### config.mk
export PLATFORM = asap7
export DESIGN_NAME = mole_round_scheduler
export DESIGN_NICKNAME = d
export VERILOG_FILES = /design/src/rtl/mole_round_scheduler.sv
export SDC_FILE = /design/constraint.sdc
export NUM_CORES = 1
export LEC_CHECK = 0
export BUFFER_PORTS_ARGS = -buffer_cell BUFx2_ASAP7_75t_R
export CAP_MARGIN = 30
export CORE_MARGIN = 1
export CORE_UTILIZATION = 30
export CORNER = BC
export CTS_BUF_LIST = BUFx4_ASAP7_75t_R BUFx8_ASAP7_75t_R
export CTS_CLUSTER_SIZE = 24
export DETAILED_ROUTE_END_ITERATION = 16
export GPL_TIMING_DRIVEN = 0
export SETUP_SLACK_MARGIN = 30.0
export SYNTH_ARGS = -nofsm -noshare
export SYNTH_HDL_FRONTEND = slang
export SYNTH_SLANG_ARGS = --single-unit
### constraint.sdc
# times in ps, capacitances in fF
create_clock -name clk -period 220 [get_ports clk]
set_clock_uncertainty 5 [all_clocks]
set_input_delay 22 -clock clk [delete_from_list [all_inputs] [get_ports clk]]
set_output_delay 22 -clock clk [all_outputs]
set_load 2 [all_outputs]
### src/rtl/mole_round_scheduler.sv
// mole_round_scheduler
// Whack-a-mole round sequencer. Each round waits an idle gap, lights one
// pseudo-random hole, then scores a hit, a miss (wrong or multiple press) or
// a timeout before moving to the next round. A game is ROUNDS moles long.
//
// Ports
//   clk        system clock, all state on rising edge
//   rst        synchronous active-high reset
//   start      level; starts a game from IDLE or DONE
//   tick       one-cycle time-base strobe
//   btn[3:0]   synchronized button levels, bit i = hole i
//   mole[3:0]  one-hot lit hole, 0 when no mole
//   score      hits this game (saturating)
//   round_cnt  completed rounds this game
//   hit_p      one-cycle pulse per hit
//   miss_p     one-cycle pulse per miss or timeout
//   busy       high in GAP, SHOW, NEXT
//   done       high in DONE
//
// state | meaning
// IDLE  | after reset, waiting for start
// GAP   | no mole lit, counting GAP_TICKS ticks
// SHOW  | mole lit, waiting for press or SHOW_TICKS timeout
// NEXT  | one-cycle round bookkeeping
// DONE  | game over, waiting for start
module mole_round_scheduler #(
    parameter int GAP_TICKS  = 200,
    parameter int SHOW_TICKS = 500,
    parameter int ROUNDS     = 16
) (
    input  logic       clk,
    input  logic       rst,
    input  logic       start,
    input  logic       tick,
    input  logic [3:0] btn,
    output logic [3:0] mole,
    output logic [7:0] score,
    output logic [4:0] round_cnt,
    output logic       hit_p,
    output logic       miss_p,
    output logic       busy,
    output logic       done
);

    localparam int MAX_TICKS = (GAP_TICKS > SHOW_TICKS) ? GAP_TICKS : SHOW_TICKS;
    localparam int CW = $clog2(MAX_TICKS + 1);
    localparam logic [CW-1:0] GAP_LAST  = CW'(GAP_TICKS - 1);
    localparam logic [CW-1:0] SHOW_LAST = CW'(SHOW_TICKS - 1);
    localparam logic [4:0]    ROUND_END = 5'(ROUNDS);

    typedef enum logic [2:0] {
        S_IDLE,
        S_GAP,
        S_SHOW,
        S_NEXT,
        S_DONE
    } state_t;

    state_t        state, state_nx;
    logic [CW-1:0] cnt, cnt_nx;
    logic [7:0]    lfsr, lfsr_nx;
    logic [1:0]    prev_pos, prev_pos_nx;
    logic [1:0]    pos;
    logic [3:0]    btn_q;
    logic [3:0]    rise;
    logic [3:0]    mole_nx;
    logic [7:0]    score_nx;
    logic [4:0]    round_nx;
    logic [4:0]    round_inc;
    logic          hit_nx, miss_nx;

    assign rise      = btn & ~btn_q;
    // x^8+x^6+x^5+x^4+1, shifting toward the MSB
    assign lfsr_nx   = {lfsr[6:0], lfsr[7] ^ lfsr[5] ^ lfsr[4] ^ lfsr[3]};
    // never light the same hole twice in a row
    assign pos       = (lfsr[1:0] == prev_pos) ? lfsr[1:0] + 2'd1 : lfsr[1:0];
    assign round_inc = round_cnt + 5'd1;

    always_comb begin
        state_nx    = state;
        cnt_nx      = cnt;
        prev_pos_nx = prev_pos;
        mole_nx     = mole;
        score_nx    = score;
        round_nx    = round_cnt;
        hit_nx      = 1'b0;
        miss_nx     = 1'b0;
        case (state)
            S_IDLE, S_DONE: begin
                if (start) begin
                    score_nx = 8'd0;
                    round_nx = 5'd0;
                    cnt_nx   = '0;
                    state_nx = S_GAP;
                end
            end
            S_GAP: begin
                if (tick) begin
                    if (cnt == GAP_LAST) begin
                        cnt_nx      = '0;
                        state_nx    = S_SHOW;
                        mole_nx     = 4'b0001 << pos;
                        prev_pos_nx = pos;
                    end else begin
                        cnt_nx = cnt + 1'b1;
                    end
                end
            end
            S_SHOW: begin
                // a press outranks a coincident timeout tick
                if (rise != 4'd0) begin
                    if (rise == mole) begin
                        hit_nx   = 1'b1;
                        score_nx = (score == 8'hFF) ? score : score + 8'd1;
                    end else begin
                        miss_nx = 1'b1;
                    end
                    mole_nx  = 4'd0;
                    state_nx = S_NEXT;
                end else if (tick) begin
                    if (cnt == SHOW_LAST) begin
                        miss_nx  = 1'b1;
                        mole_nx  = 4'd0;
                        state_nx = S_NEXT;
                    end else begin
                        cnt_nx = cnt + 1'b1;
                    end
                end
            end
            S_NEXT: begin
                round_nx = round_inc;
                cnt_nx   = '0;
                state_nx = (round_inc == ROUND_END) ? S_DONE : S_GAP;
            end
            default: state_nx = S_IDLE;
        endcase
    end

    always_ff @(posedge clk) begin
        if (rst) begin
            state     <= S_IDLE;
            cnt       <= '0;
            lfsr      <= 8'hA5;
            prev_pos  <= 2'd0;
            btn_q     <= 4'hF;
            mole      <= 4'd0;
            score     <= 8'd0;
            round_cnt <= 5'd0;
            hit_p     <= 1'b0;
            miss_p    <= 1'b0;
            busy      <= 1'b0;
            done      <= 1'b0;
        end else begin
            state     <= state_nx;
            cnt       <= cnt_nx;
            lfsr      <= lfsr_nx;
            prev_pos  <= prev_pos_nx;
            btn_q     <= btn;
            mole      <= mole_nx;
            score     <= score_nx;
            round_cnt <= round_nx;
            hit_p     <= hit_nx;
            miss_p    <= miss_nx;
            busy      <= (state_nx == S_GAP) || (state_nx == S_SHOW) || (state_nx == S_NEXT);
            done      <= (state_nx == S_DONE);
        end
    end

endmodule

==> Word level (Yosys, flattened, before mapping) <==
Cells that the tools add are included.
{ "word_totals": {"elab_cells": 99, "inputBits": 8, "reg_bits": 47} }
{ "op_classes": {"addsub": 4, "n_bitwise": 7, "n_eq_ne": 25, "mux": 34, "n_reduce_logical": 16, "n_shift": 1} }
{ "op_table": {"columns": ["op", "count"], "rows": [
  ["two-way mux 9 bit", 6],
  ["case mux 9 bit (4 select lines)", 1],
  ["two-way mux 8 bit", 4],
  ["two-way mux 3 bit", 7],
  ["two-way mux 4 bit", 5],
  ["inequality test 2 bit (second input constant)", 9],
  ["case mux 8 bit (2 select lines)", 1],
  ["equality test 3 x 2 -> 1 bit (second input constant)", 4],
  ["case mux 3 bit (4 select lines)", 1],
  ["case mux 5 bit (2 select lines)", 1],
  ["AND reduction 5 bit", 2],
  ["adder 9 x 1 -> 9 bit (second input constant)", 1],
  ["equality test 9 x 8 -> 1 bit (second input constant)", 1],
  ["equality test 9 bit (second input constant)", 1],
  ["adder 8 x 1 -> 8 bit (second input constant)", 1],
  ["equality test 8 bit (second input constant)", 1],
  ["case mux 4 bit (2 select lines)", 1],
  ["nonzero test 4 bit", 2],
  ["equality test 3 x 1 -> 1 bit (second input constant)", 2],
  ["equality test 3 bit (second input constant)", 2],
  ["inequality test 3 bit (second input constant)", 2],
  ["AND reduction 6 bit", 1],
  ["nonzero test 2 bit", 3],
  ["adder 5 x 1 -> 5 bit (second input constant)", 1],
  ["18 further kinds", 27]
]} }

==> Depth between registers and ports, before layout <==
Gate-level depths: netlist of the first run.
{ "logic_depth": {"word_depth": 8, "ltp_mapped": 8, "mapped_depth_nobuf": 6} }

==> Least setup slack after synthesis of the first run <==
No wires, ideal clock.
{ "synth_timing": {"kind": "reg2reg", "startpoint": "register score[1]", "endpoint": "register score[2]", "slack_ps": 10.1, "n_path_buf": 0, "setup_time_ps": 15.1, "required_ps": 199.9, "arrival_ps": 189.8, "path_stages_with_launch": 7, "cell_sequence": "DFFHQNx1 OR5x2 NOR3x1 OR5x1 AOI21x1 AND4x1 OA21x2"} }
{ "synth_via": {"elab_chain_cells": 5} }
{ "synth_lines": {"columns": ["item", "line", "rtl"], "rows": [
  ["start, declared", "37", "output logic [7:0] score,"],
  ["start signal, assigned", "160", "score <= score_nx;"],
  ["adder 8 x 1 -> 8 bit", "114", "score_nx = (score == 8'hFF) ? score : score + 8'd1;"],
  ["two-way mux 8 bit", "114", null],
  ["two-way mux 8 bit", "112", "if (rise == mole) begin"],
  ["two-way mux 8 bit", "111", "if (rise != 4'd0) begin"],
  ["case mux 8 bit (2 select lines)", "88", "case (state)"]
]} }
Parallel ways exist; a longest one is shown, timed or not. The select of a mux whose other input is x is not followed.
A chain may end at the register's enable or synchronous reset.

==> Worst setup path after layout of the first run <==
{ "layout_timing": {"startpoint": "register btn_q[2]", "endpoint": "register score[2]"} }
{ "layout_via": {"elab_chain_cells": 5} }
{ "layout_lines": {"columns": ["item", "line", "rtl"], "rows": [
  ["start, declared", "64", "logic [3:0] btn_q;"],
  ["start signal, assigned", "158", "btn_q <= btn;"],
  ["NOT 4 bit (*)", "72", "assign rise = btn & ~btn_q;"],
  ["bitwise AND 4 bit (*)", "72", null],
  ["equality test 4 bit / nonzero test 4 bit (equally long branches)", "112, 111", null],
  ["inequality test 2 bit (no line)", null, null],
  ["AND reduction 5 bit (no line) (*)", null, null]
]} }
Mark *: on every way between the ends. The rest lies on a longest branch, timed or not.

==> flow_metrics.tcl, run 1 <==
set metrics [dict create \
    cts.clk_slew.worst_paths_ps 21 \
    cts.sink_count 46 \
    floorplan.die_area_um2 170 \
    sum_of_overflow_across_all_layers_after_global_routing 0 \
    cts_made_buffers 5 \
    cp_data_required_time_ps 251 \
    syn_nets 294 \
    status "finished clean" \
    drc_errors 0 \
    worst-r2r-cell-count 6 \
    antenna_cells_inserted 0 \
    synth_area_leader_cell "DFFHQNx1" \
    dominant_synthesized_flop_cell "DFFHQNx1" \
    synth.top_cell.area_share 0.367 \
    detail_route.wirelength_um 693 \
    power.static_leakage_nw 31.6 \
    die_h_um 13.0 \
    report.final.slew_viol_count 0 \
    layout_min_cycle_time_ps 206 \
    fp-row-count 40 \
    arrival_ps 238 \
    finalNetCount 364 \
    worst_slew_margin_rel 0.868 \
    synth_seq_cells 46 \
    area.growth.synth_to_final_pct 23.5 \
    synth-seq-area-share 0.367 \
    critical_path.max_fanout 7 \
    post_synth_main_area_contributors "DFFHQNx1 37%, AO21x1 4.8%, NOR2x1 4.8%, NAND2x1 4.3%, INVx1 4.2%" \
    clock_tree.buffer_depth 2 \
    r2r_start "btn_q[2]$_SDFF_PP1_" \
    synth_most_common_cell "DFFHQNx1" \
    destination_of_the_worst_register_to_register_timing_path "score[2]$_SDFFE_PP0P_" \
    setup_viols_final 0 \
    grt_max_degree 15 \
    grt_util_all_layers 0.0507 \
    cp-end-kind "register" \
    drtIter0Drc 61 \
    drt_pre_antenna_iters 4 \
    timing.fmax_mhz 4850 \
    ctsRootBufferMaster "BUFx4" \
    worstSkewPairLatency_ps 44 \
    post_synth_instance_area_um2 36.5 \
    wl_per_cell_um 1.59 \
    worst_setup_startpoint "btn_q[2]$_SDFF_PP1_" \
    postPlaceCellArea_um2 40.9 \
    criticalPathCategory "reg -> reg" \
    rsz0062_at_grt "true" \
    die_outline_width_um 13.0 \
    synth.avg_cell_area_um2 0.128 \
    setup.reg_to_reg.worst_slack_ps 14 \
    hold_path.class "in -> reg" \
    finish.instance_area_um2 45.1 \
    layout.core_utilization 0.381 \
    initial_core_util 0.308 \
    max_cap_viol_count 0 \
    start_kind "register" \
    via_count_of_the_first_global_routing_pass 2531 \
    number_of_buffers_added_on_ports 27 \
    vias 2685 \
    grt_first_pass_wirelength_um 1120 \
    globalplace.congestion 0.522 \
    h-tree-depth 2 \
    synthesis.yosys.warnings 1 \
    postLayoutSetupSlackWorst_ps 13.8 \
    cts_tree "built" \
    min_period_over_period 0.937 \
    fraction_of_layout_cells_with_a_size_suffix_above_1 0.448 \
    report.final.hold_viol_count 0 \
    top_level_ports 29 \
    ant_nets 0 \
    drt-vias-per-instance 6.14 \
    tns_ps 0 \
    max-vdd-ir-drop_mv 5.85 \
    p_per_area_nw_per_um2 14300 \
    netlist_top_cells_count "46 x DFFHQNx1, 35 x INVx1, 20 x AO21x1, 20 x NOR2x1, 18 x NAND2x1" \
    core_um2 118 \
    design_power_total_uw 646 \
    place_worst_setup_slack_ps 3.25 \
    async_reset_ff_frac 0 \
    number_of_cells_produced_by_synthesis 286 \
    hpwl_after_dpl_um 490 \
    critical_path.endpoint "score[2]$_SDFFE_PP0P_" \
    post_synth_num_cell_types 40 \
    worst_pin_slew_ps 42.2 \
]
==> logic make-up (layout without fill, tap and decap cells) <==
| logic type | after synthesis | count (layout) | synth area share |
|---|---|---|---|
| AOI/OAI and AO/OA | 69 | 69 | 0.206 |
| xor gates and xnor gates | 9 | 9 | 0.0399 |
| and+or+nand+nor | 112 | 112 | 0.297 |
| adders and majority gates | 1 | 1 | 0.00359 |
| buffers and inverters | 49 | 120 | 0.0863 |
| DFF | 46 | 46 | 0.367 |
==> cell usage in the layout, fill, tap and decap left out, drive strengths merged, types with 2 or more instances in the layout <==
master  instances
OR4             9
NAND2          18
AOI21          11
INV            37
OA211           8
XOR2            2
OR3            15
AND5            2
OR5             2
AO21           20
AO32            4
DFFHQN         46
AND4            2
AND3           17
AND2           10
NOR2           21
BUF            83
XNOR2           7
OR2            13
NOR3            2
OAI21           7
OA21           14
==> flip-flops by register name (all words and copies together), names as in the netlist <==
name / count
cnt: 9
lfsr: 8
score: 8
round_cnt: 5
btn_q: 4
mole: 4
prev_pos: 2
state: 2
busy: 1
done: 1
hit_p: 1
miss_p: 1
==> area by class of cell <==
cell class	instances	area [µm²]
Fill cell	572	73.3
Multi-Input combinational cell	191	20.0
Sequential cell	46	13.5
Timing Repair Buffer	63	5.28
Tap cell	80	2.33
Inverter	36	1.65
Buffer	13	1.55
Clock buffer	7	0.714
Clock inverter	1	0.0875
==> worst max-delay path, stage by stage, from the launching register on <==
cell	delay, ps
DFFHQNx1	38
AND2x2	17
XNOR2x2	26
OR5x1	44
AOI21x1	26
AND4x1	27
OA21x2	15
==> stage by stage <==
stage / cells / hold slack [ps]
finish: 437 / 0.0860
detailed placement: 393 / 25.8
CTS: 431 / 0.278
floorplan: 286 / 22.2
global placement: 393 / 25.8
global route: 437 / 0.162
==> metal layers <==
metal,track usage,routed length (µm),vias to the layer above
M1,-,-,1106
M2,0.112,278,1469
M3,0.104,351,88
M4,0.0175,47,22
M5,0.0141,15,0
M6,0,0,0
M7,0,0,-
==> power breakdown <==
group | internal [mW] | switching, mW | total, mW
clock | 0.0791 | 0.108 | 0.187
combinational | 0.0636 | 0.0589 | 0.122
sequential | 0.328 | 0.00837 | 0.336
==> repair_timing <==
action / in CTS / in global routing
endpoints found under the setup margin: 19 / 20
endpoints found under the hold margin: 5 / 0
setup buffers: 21 / 5
hold buffers: 9 / 0
cloned: 0 / 1
resized for setup: 5 / 5
pin swaps: 12 / 17
==> how the worst min path moves through the flow <==
| stage | startpoint | endpoint | slack, ps | cells after the start |
|---|---|---|---|---|
| 2_1_floorplan | btn[0] | btn_q[0]$_SDFF_PP1_ | 22 | 1 |
| 3_3_place_gp | lfsr[6]$_SDFF_PP0_ | lfsr[7]$_SDFF_PP1_ | 26 | 1 |
| 3_5_place_dp | lfsr[6]$_SDFF_PP0_ | lfsr[7]$_SDFF_PP1_ | 26 | 1 |
| 4_1_cts | rst | state[1]$_SDFF_PP0_ | 0.3 | 3 |
| 5_1_grt | rst | state[1]$_SDFF_PP0_ | 0.2 | 3 |
| 6_report | rst | round_cnt[4]$_SDFFE_PP0P_ | 0.09 | 3 |
No activity file was read; power rests on OpenSTA's default activity.
==> run 2: changes to the inputs <==
--- a/config.mk
+++ b/config.mk
@@ -14,7 +14,9 @@
 export CTS_CLUSTER_SIZE = 24
 export DETAILED_ROUTE_END_ITERATION = 16
 export GPL_TIMING_DRIVEN = 0
+export PLACE_DENSITY = 0.49
 export SETUP_SLACK_MARGIN = 30.0
+export SLEW_MARGIN = 10
 export SYNTH_ARGS = -nofsm -noshare
 export SYNTH_HDL_FRONTEND = slang
 export SYNTH_SLANG_ARGS = --single-unit
==> run 2 against run 1 <==
  * Flip-flop and latch count unchanged
  * Via count down 2.7%
  * Worst hold slack better by 0.36 ps
  * Combinational power about the same
  * Register-to-register slack better by 3 ps
  * Largest power group unchanged
  * Die area unchanged
==> flow_metrics.tcl, run 2 (same netlist as run 1, synthesis figures left out) <==
set metrics [dict create \
    worst_path_dominant_cell_family "simple AND/OR/NAND/NOR gates" \
    hpwl_after_dpl_um 506 \
    cts.sink_count 46 \
    ant_nets 0 \
    criticalPathCategory "reg -> reg" \
    fillCellCount 600 \
    core_um2 118 \
    max-vdd-ir-drop_mv 4.66 \
    min_period_over_period 0.924 \
    fp-row-count 40 \
    critical_path.max_stage_delay_ps 40 \
    tns_ps 0 \
    detail_route.wirelength_um 702 \
    grt_max_degree 15 \
    numPlacedInstances 393 \
    timing.hold.worst_endpoint "round_cnt[1]$_SDFFE_PP0P_" \
    initial_core_util 0.308 \
    arrival_ps 233 \
    leading_cell_type_in_the_layout_fill_and_taps_excluded "DFFHQNx1" \
    critical_path.max_fanout 8 \
    critical_path_buf_inv_count 2 \
    max_cap_viol_count 0 \
    worstPathCellList "BUFx6f -> NOR2x2 -> AND4x2 -> AOI211x1 -> AO221x1 -> BUFx6f -> OR4x1 -> AOI21x1" \
    cp_data_required_time_ps 250 \
    multiInputGateArea_um2 20.0 \
    wl_per_cell_um 1.60 \
    ctsRootBufferMaster "BUFx4" \
    fraction_of_layout_cells_with_a_size_suffix_above_1 0.453 \
    seqCellArea_um2 13.5 \
    finish.instance_area_um2 45.0 \
    top_regs "cnt (9), lfsr (8), score (8)" \
    drtIter0Drc 47 \
    status "finished clean" \
    cts_tree "built" \
    h-tree-depth 2 \
    drc_errors 0 \
    worst_pin_slew_ps 42.6 \
    floorplan.die_area_um2 170 \
    grt_first_pass_wirelength_um 1130 \
    hold_depth 3 \
    layout_min_cycle_time_ps 203 \
    setup_viols_final 0 \
    number_of_buffers_added_on_ports 27 \
    largest_register_ffs 9 \
    drt-vias-per-instance 5.97 \
    via_count_of_the_first_global_routing_pass 2469 \
    top_level_ports 29 \
    cp-end-kind "register" \
    vias 2613 \
    worstSkewPairLatency_ps 44 \
    report.final.hold_viol_count 0 \
    globalplace.congestion 0.511 \
    rsz0062_at_grt "true" \
    final_cell_mix "42 x DFFHQNx1, 41 x BUFx2, 32 x INVx1" \
    critPathSlowestCell "DFFHQNx1" \
    timing.fmax_mhz 4920 \
    regMostFlops "cnt" \
    setup.reg_to_reg.worst_slack_ps 17 \
    antenna_cells_inserted 0 \
    p_per_area_nw_per_um2 14400 \
    cts_made_buffers 5 \
    destination_of_the_worst_register_to_register_timing_path "mole[1]$_SDFFE_PP0P_" \
    postPlaceCellArea_um2 40.9 \
    area.growth.synth_to_final_pct 23.4 \
    stdcell_count 438 \
    worst-r2r-cell-count 8 \
    power.static_leakage_nw 31.1 \
    worst_hold_check_slack_ps 0.441 \
    sum_of_overflow_across_all_layers_after_global_routing 0 \
    die_outline_width_um 13.0 \
    worst_slew_margin_rel 0.867 \
    clock_tree.buffer_depth 2 \
    drt_pre_antenna_iters 3 \
    finalNetCount 365 \
    hold_path.class "in -> reg" \
    grt_util_all_layers 0.0521 \
    die_h_um 13.0 \
    cts.clk_slew.worst_paths_ps 21 \
    report.final.slew_viol_count 0 \
    r2r_start "cnt[0]$_SDFFE_PP0P_" \
    min-delay-start "rst" \
    cp_common_cell "BUFx6f" \
    start_kind "register" \
]
## run 2: per-layer routing
metal / track usage / vias to the layer above / wire (µm)
M1: - / 1109 / -
M2: 0.120 / 1384 / 301
M3: 0.103 / 95 / 336
M4: 0.0156 / 25 / 44
M5: 0.0151 / 0 / 20
M6: 0 / 0 / 0
M7: 0 / - / 0
## run 2: tightest hold or removal path, delay by kind of cell
| family | cells | cell delay, ps |
|---|---|---|
| buffers and inverters | 2 | 31 |
| AO/OA/AOI/OAI | 1 | 7 |
## run 2: final cells by class
type,instances,area share
clock inverters,2,0.00324
clock buffers,6,0.0152
flip-flops and latches,46,0.299
multi-input cells,191,0.445
well taps,80,0.0518
inverters,36,0.0366
plain buffers,13,0.0343
repair buffers,64,0.115
## run 2: per-stage QoR
step                power (mW)   util  worst slack (ps)
finish                   0.648  0.380              16.7
global route             0.668  0.380              11.3
CTS                      0.651  0.374              14.8
detailed placement       0.457  0.345              3.17
global placement         0.457  0.345              1.33
floorplan                0.440      -              14.0
## run 2: timing repair
item / 4_1_cts / 5_1_grt
setup buffers: 20 / 7
resized for setup: 5 / 2
cloned: 0 / 1
hold buffers: 9 / 0
endpoints found under the hold margin: 5 / 0
endpoints found under the setup margin: 19 / 21
pin swaps: 10 / 11
## run 2: worst max-delay path by stage
stage	cells after the start	slack, ps	to	start
floorplan	7	14	cnt[8]$_SDFFE_PP0P_	cnt[0]$_SDFFE_PP0P_
global placement	6	1	score[2]$_SDFFE_PP0P_	score[0]$_SDFFE_PP0P_
detailed placement	6	3	score[2]$_SDFFE_PP0P_	score[0]$_SDFFE_PP0P_
CTS	6	15	score[5]$_SDFFE_PP0P_	score[1]$_SDFFE_PP0P_
global route	8	11	mole[1]$_SDFFE_PP0P_	cnt[0]$_SDFFE_PP0P_
finish	8	17	mole[1]$_SDFFE_PP0P_	cnt[0]$_SDFFE_PP0P_
## run 2: report_power, final
part	internal, mW	total (mW)	leakage [nW]	switching, mW
Combinational	0.0639	0.122	23.0	0.0582
Clock	0.0796	0.189	0.631	0.109
Sequential	0.328	0.337	7.53	0.00897
Total	0.472	0.648	31.1	0.177
==> run 3: changes to the inputs <==
--- a/config.mk
+++ b/config.mk
@@ -15,6 +15,7 @@
 export DETAILED_ROUTE_END_ITERATION = 16
 export GPL_TIMING_DRIVEN = 0
 export PLACE_DENSITY = 0.49
+export REMOVE_ABC_BUFFERS = 1
 export SETUP_SLACK_MARGIN = 30.0
 export SLEW_MARGIN = 10
 export SYNTH_ARGS = -nofsm -noshare
==> run 3 against run 2 <==
  * First-iteration DRC count grew 11%
  * Critical path type unchanged
  * Largest power group unchanged
  * Sequential power grew 2%
  * Cell count shrank 1.8%
  * Critical path depth shrank 2
  * Global-route usage shrank 0.16 points
  * Sequential share of layout area grew 0.46 points
  * Core utilization shrank 0.53 points
  * Critical endpoint is now score[2]$_SDFFE_PP0P_
  * Via count is essentially flat
==> flow_metrics.tcl, run 3 (same netlist as run 1, synthesis figures left out) <==
set metrics [dict create \
    ant_nets 0 \
    criticalPathCategory "reg -> reg" \
    largest_register_ffs 9 \
    seqCellArea_um2 13.5 \
    hold_path.class "in -> reg" \
    wl_per_cell_um 1.59 \
    number_of_buffers_added_on_ports 28 \
    tns_ps 0 \
    destination_of_the_worst_register_to_register_timing_path "score[2]$_SDFFE_PP0P_" \
    fraction_of_layout_cells_with_a_size_suffix_above_1 0.446 \
    worst_slew_margin_rel 0.650 \
    setup_viols_final 0 \
    cp-end-kind "register" \
    regMostFlops "cnt" \
    clock_tree.buffer_depth 2 \
    antenna_cells_inserted 0 \
    h-tree-depth 2 \
    stdcell_count 430 \
    r2r_start "btn_q[0]$_SDFF_PP1_" \
    sum_of_overflow_across_all_layers_after_global_routing 0 \
    layout_min_cycle_time_ps 205 \
    setup.reg_to_reg.worst_slack_ps 15 \
    numPlacedInstances 381 \
    grt_util_all_layers 0.0505 \
    hold_depth 4 \
    grt_first_pass_wirelength_um 1120 \
    fillCellCount 610 \
    power.static_leakage_nw 30.8 \
    critical_path.endpoint "score[2]$_SDFFE_PP0P_" \
    grt_max_degree 26 \
    cts.sink_count 46 \
    vias 2615 \
    p_per_area_nw_per_um2 14300 \
    hpwl_after_dpl_um 469 \
    multiInputGateArea_um2 20.5 \
    drt-vias-per-instance 6.08 \
    route.m3.wl_um 331 \
    via_count_of_the_first_global_routing_pass 2512 \
    drtIter0Drc 52 \
    cp_data_required_time_ps 252 \
    leading_cell_type_in_the_layout_fill_and_taps_excluded "DFFHQNx1" \
    die_outline_width_um 13.0 \
    min_period_over_period 0.933 \
    final_cell_mix "41 x DFFHQNx1, 37 x BUFx2, 33 x INVx1" \
    m2_length_um 301 \
    worst_setup_startpoint "btn_q[0]$_SDFF_PP1_" \
    top_level_ports 29 \
    start_kind "register" \
    globalplace.congestion 0.518 \
    cts_made_buffers 5 \
    initial_core_util 0.308 \
    min-delay-start "start" \
    finalNetCount 357 \
    drc_errors 0 \
    top_regs "cnt (9), lfsr (8), score (8)" \
    fp-row-count 40 \
    area.growth.synth_to_final_pct 21.6 \
    cts_tree "built" \
    floorplan.die_area_um2 170 \
    die_h_um 13.0 \
    worstSkewPairLatency_ps 44 \
    status "finished clean" \
    drt_pre_antenna_iters 4 \
    critical_path.max_fanout 7 \
    core_um2 118 \
    dr_wl_m4_um 34 \
    arrival_ps 237 \
    rsz0062_at_grt "true" \
    max-vdd-ir-drop_mv 4.43 \
    report.final.hold_viol_count 0 \
    max_cap_viol_count 0 \
    ctsRootBufferMaster "BUFx4" \
    report.final.slew_viol_count 0 \
    detail_route.wirelength_um 683 \
    design_power_total_uw 634 \
    timing.fmax_mhz 4870 \
    worst-r2r-cell-count 6 \
    cts.clk_slew.worst_paths_ps 21 \
    worst_pin_slew_ps 112 \
]
[run 3: changes by cell type in the layout (fill, tap and decap cells not counted), moves of 2 or more]
cell / previous run / this run
BUFx6f: 10 / 4
INVx2: 4 / 2
BUFx2: 41 / 37
OR2x6: 0 / 2
BUFx4: 5 / 7
[run 3: metal layers]
metal,track usage,vias up,part of all wire
M1,-,1094,-
M2,0.117,1423,0.44
M3,0.100,74,0.48
M4,0.0153,24,0.050
M5,0.0138,0,0.022
M6,0,0,0
M7,0,-,0
[run 3: how the worst min path moves through the flow]
stage                                     to  slack (ps)
after floorplan              done$_SDFF_PP0_          12
after global placement    lfsr[7]$_SDFF_PP1_          26
after detailed placement  lfsr[7]$_SDFF_PP1_          26
after CTS                    done$_SDFF_PP0_           5
after global routing         done$_SDFF_PP0_           5
final                        done$_SDFF_PP0_           6
[run 3: timing repair]
action,CTS,global route
setup buffers,20,11
hold buffers,9,0
resized for setup,16,3
endpoints found under the hold margin,5,0
pin swaps,26,17
endpoints found under the setup margin,25,21
cloned,0,1
[run 3: worst max-delay path, stage by stage (launching register included)]
cell	delay (ps)
DFFHQNx1	38
AND2x2	17
XNOR2x2	26
OR5x1	42
AOI21x1	26
AND4x1	27
OA21x2	16
[run 3: cell type report]
cell class,count,share of cell area
tap,80,0.0525
multi-input combinational,192,0.462
sequential,46,0.304
inverter,36,0.0368
clock buffer,7,0.0161
clock inverter,1,0.00164
timing repair buffer,68,0.127
[run 3: where the power goes]
| part | internal (mW) | total [mW] | switching [mW] |
|---|---|---|---|
| combinational | 0.0575 | 0.108 | 0.0506 |
| clock | 0.0786 | 0.184 | 0.105 |
| sequential | 0.328 | 0.343 | 0.0143 |
[run 3: per-stage QoR]
step	area (µm²)	hold WS [ps]	utilization	worst slack [ps]
6_report	44.4	5.77	0.375	14.7
5_1_grt	44.4	5.45	0.375	9.32
4_1_cts	43.1	5.22	0.364	11.9
3_5_place_dp	39.3	25.8	0.332	-39.4
3_3_place_gp	39.3	25.7	0.332	-38.7
2_1_floorplan	35.0	11.7	-	-4.75
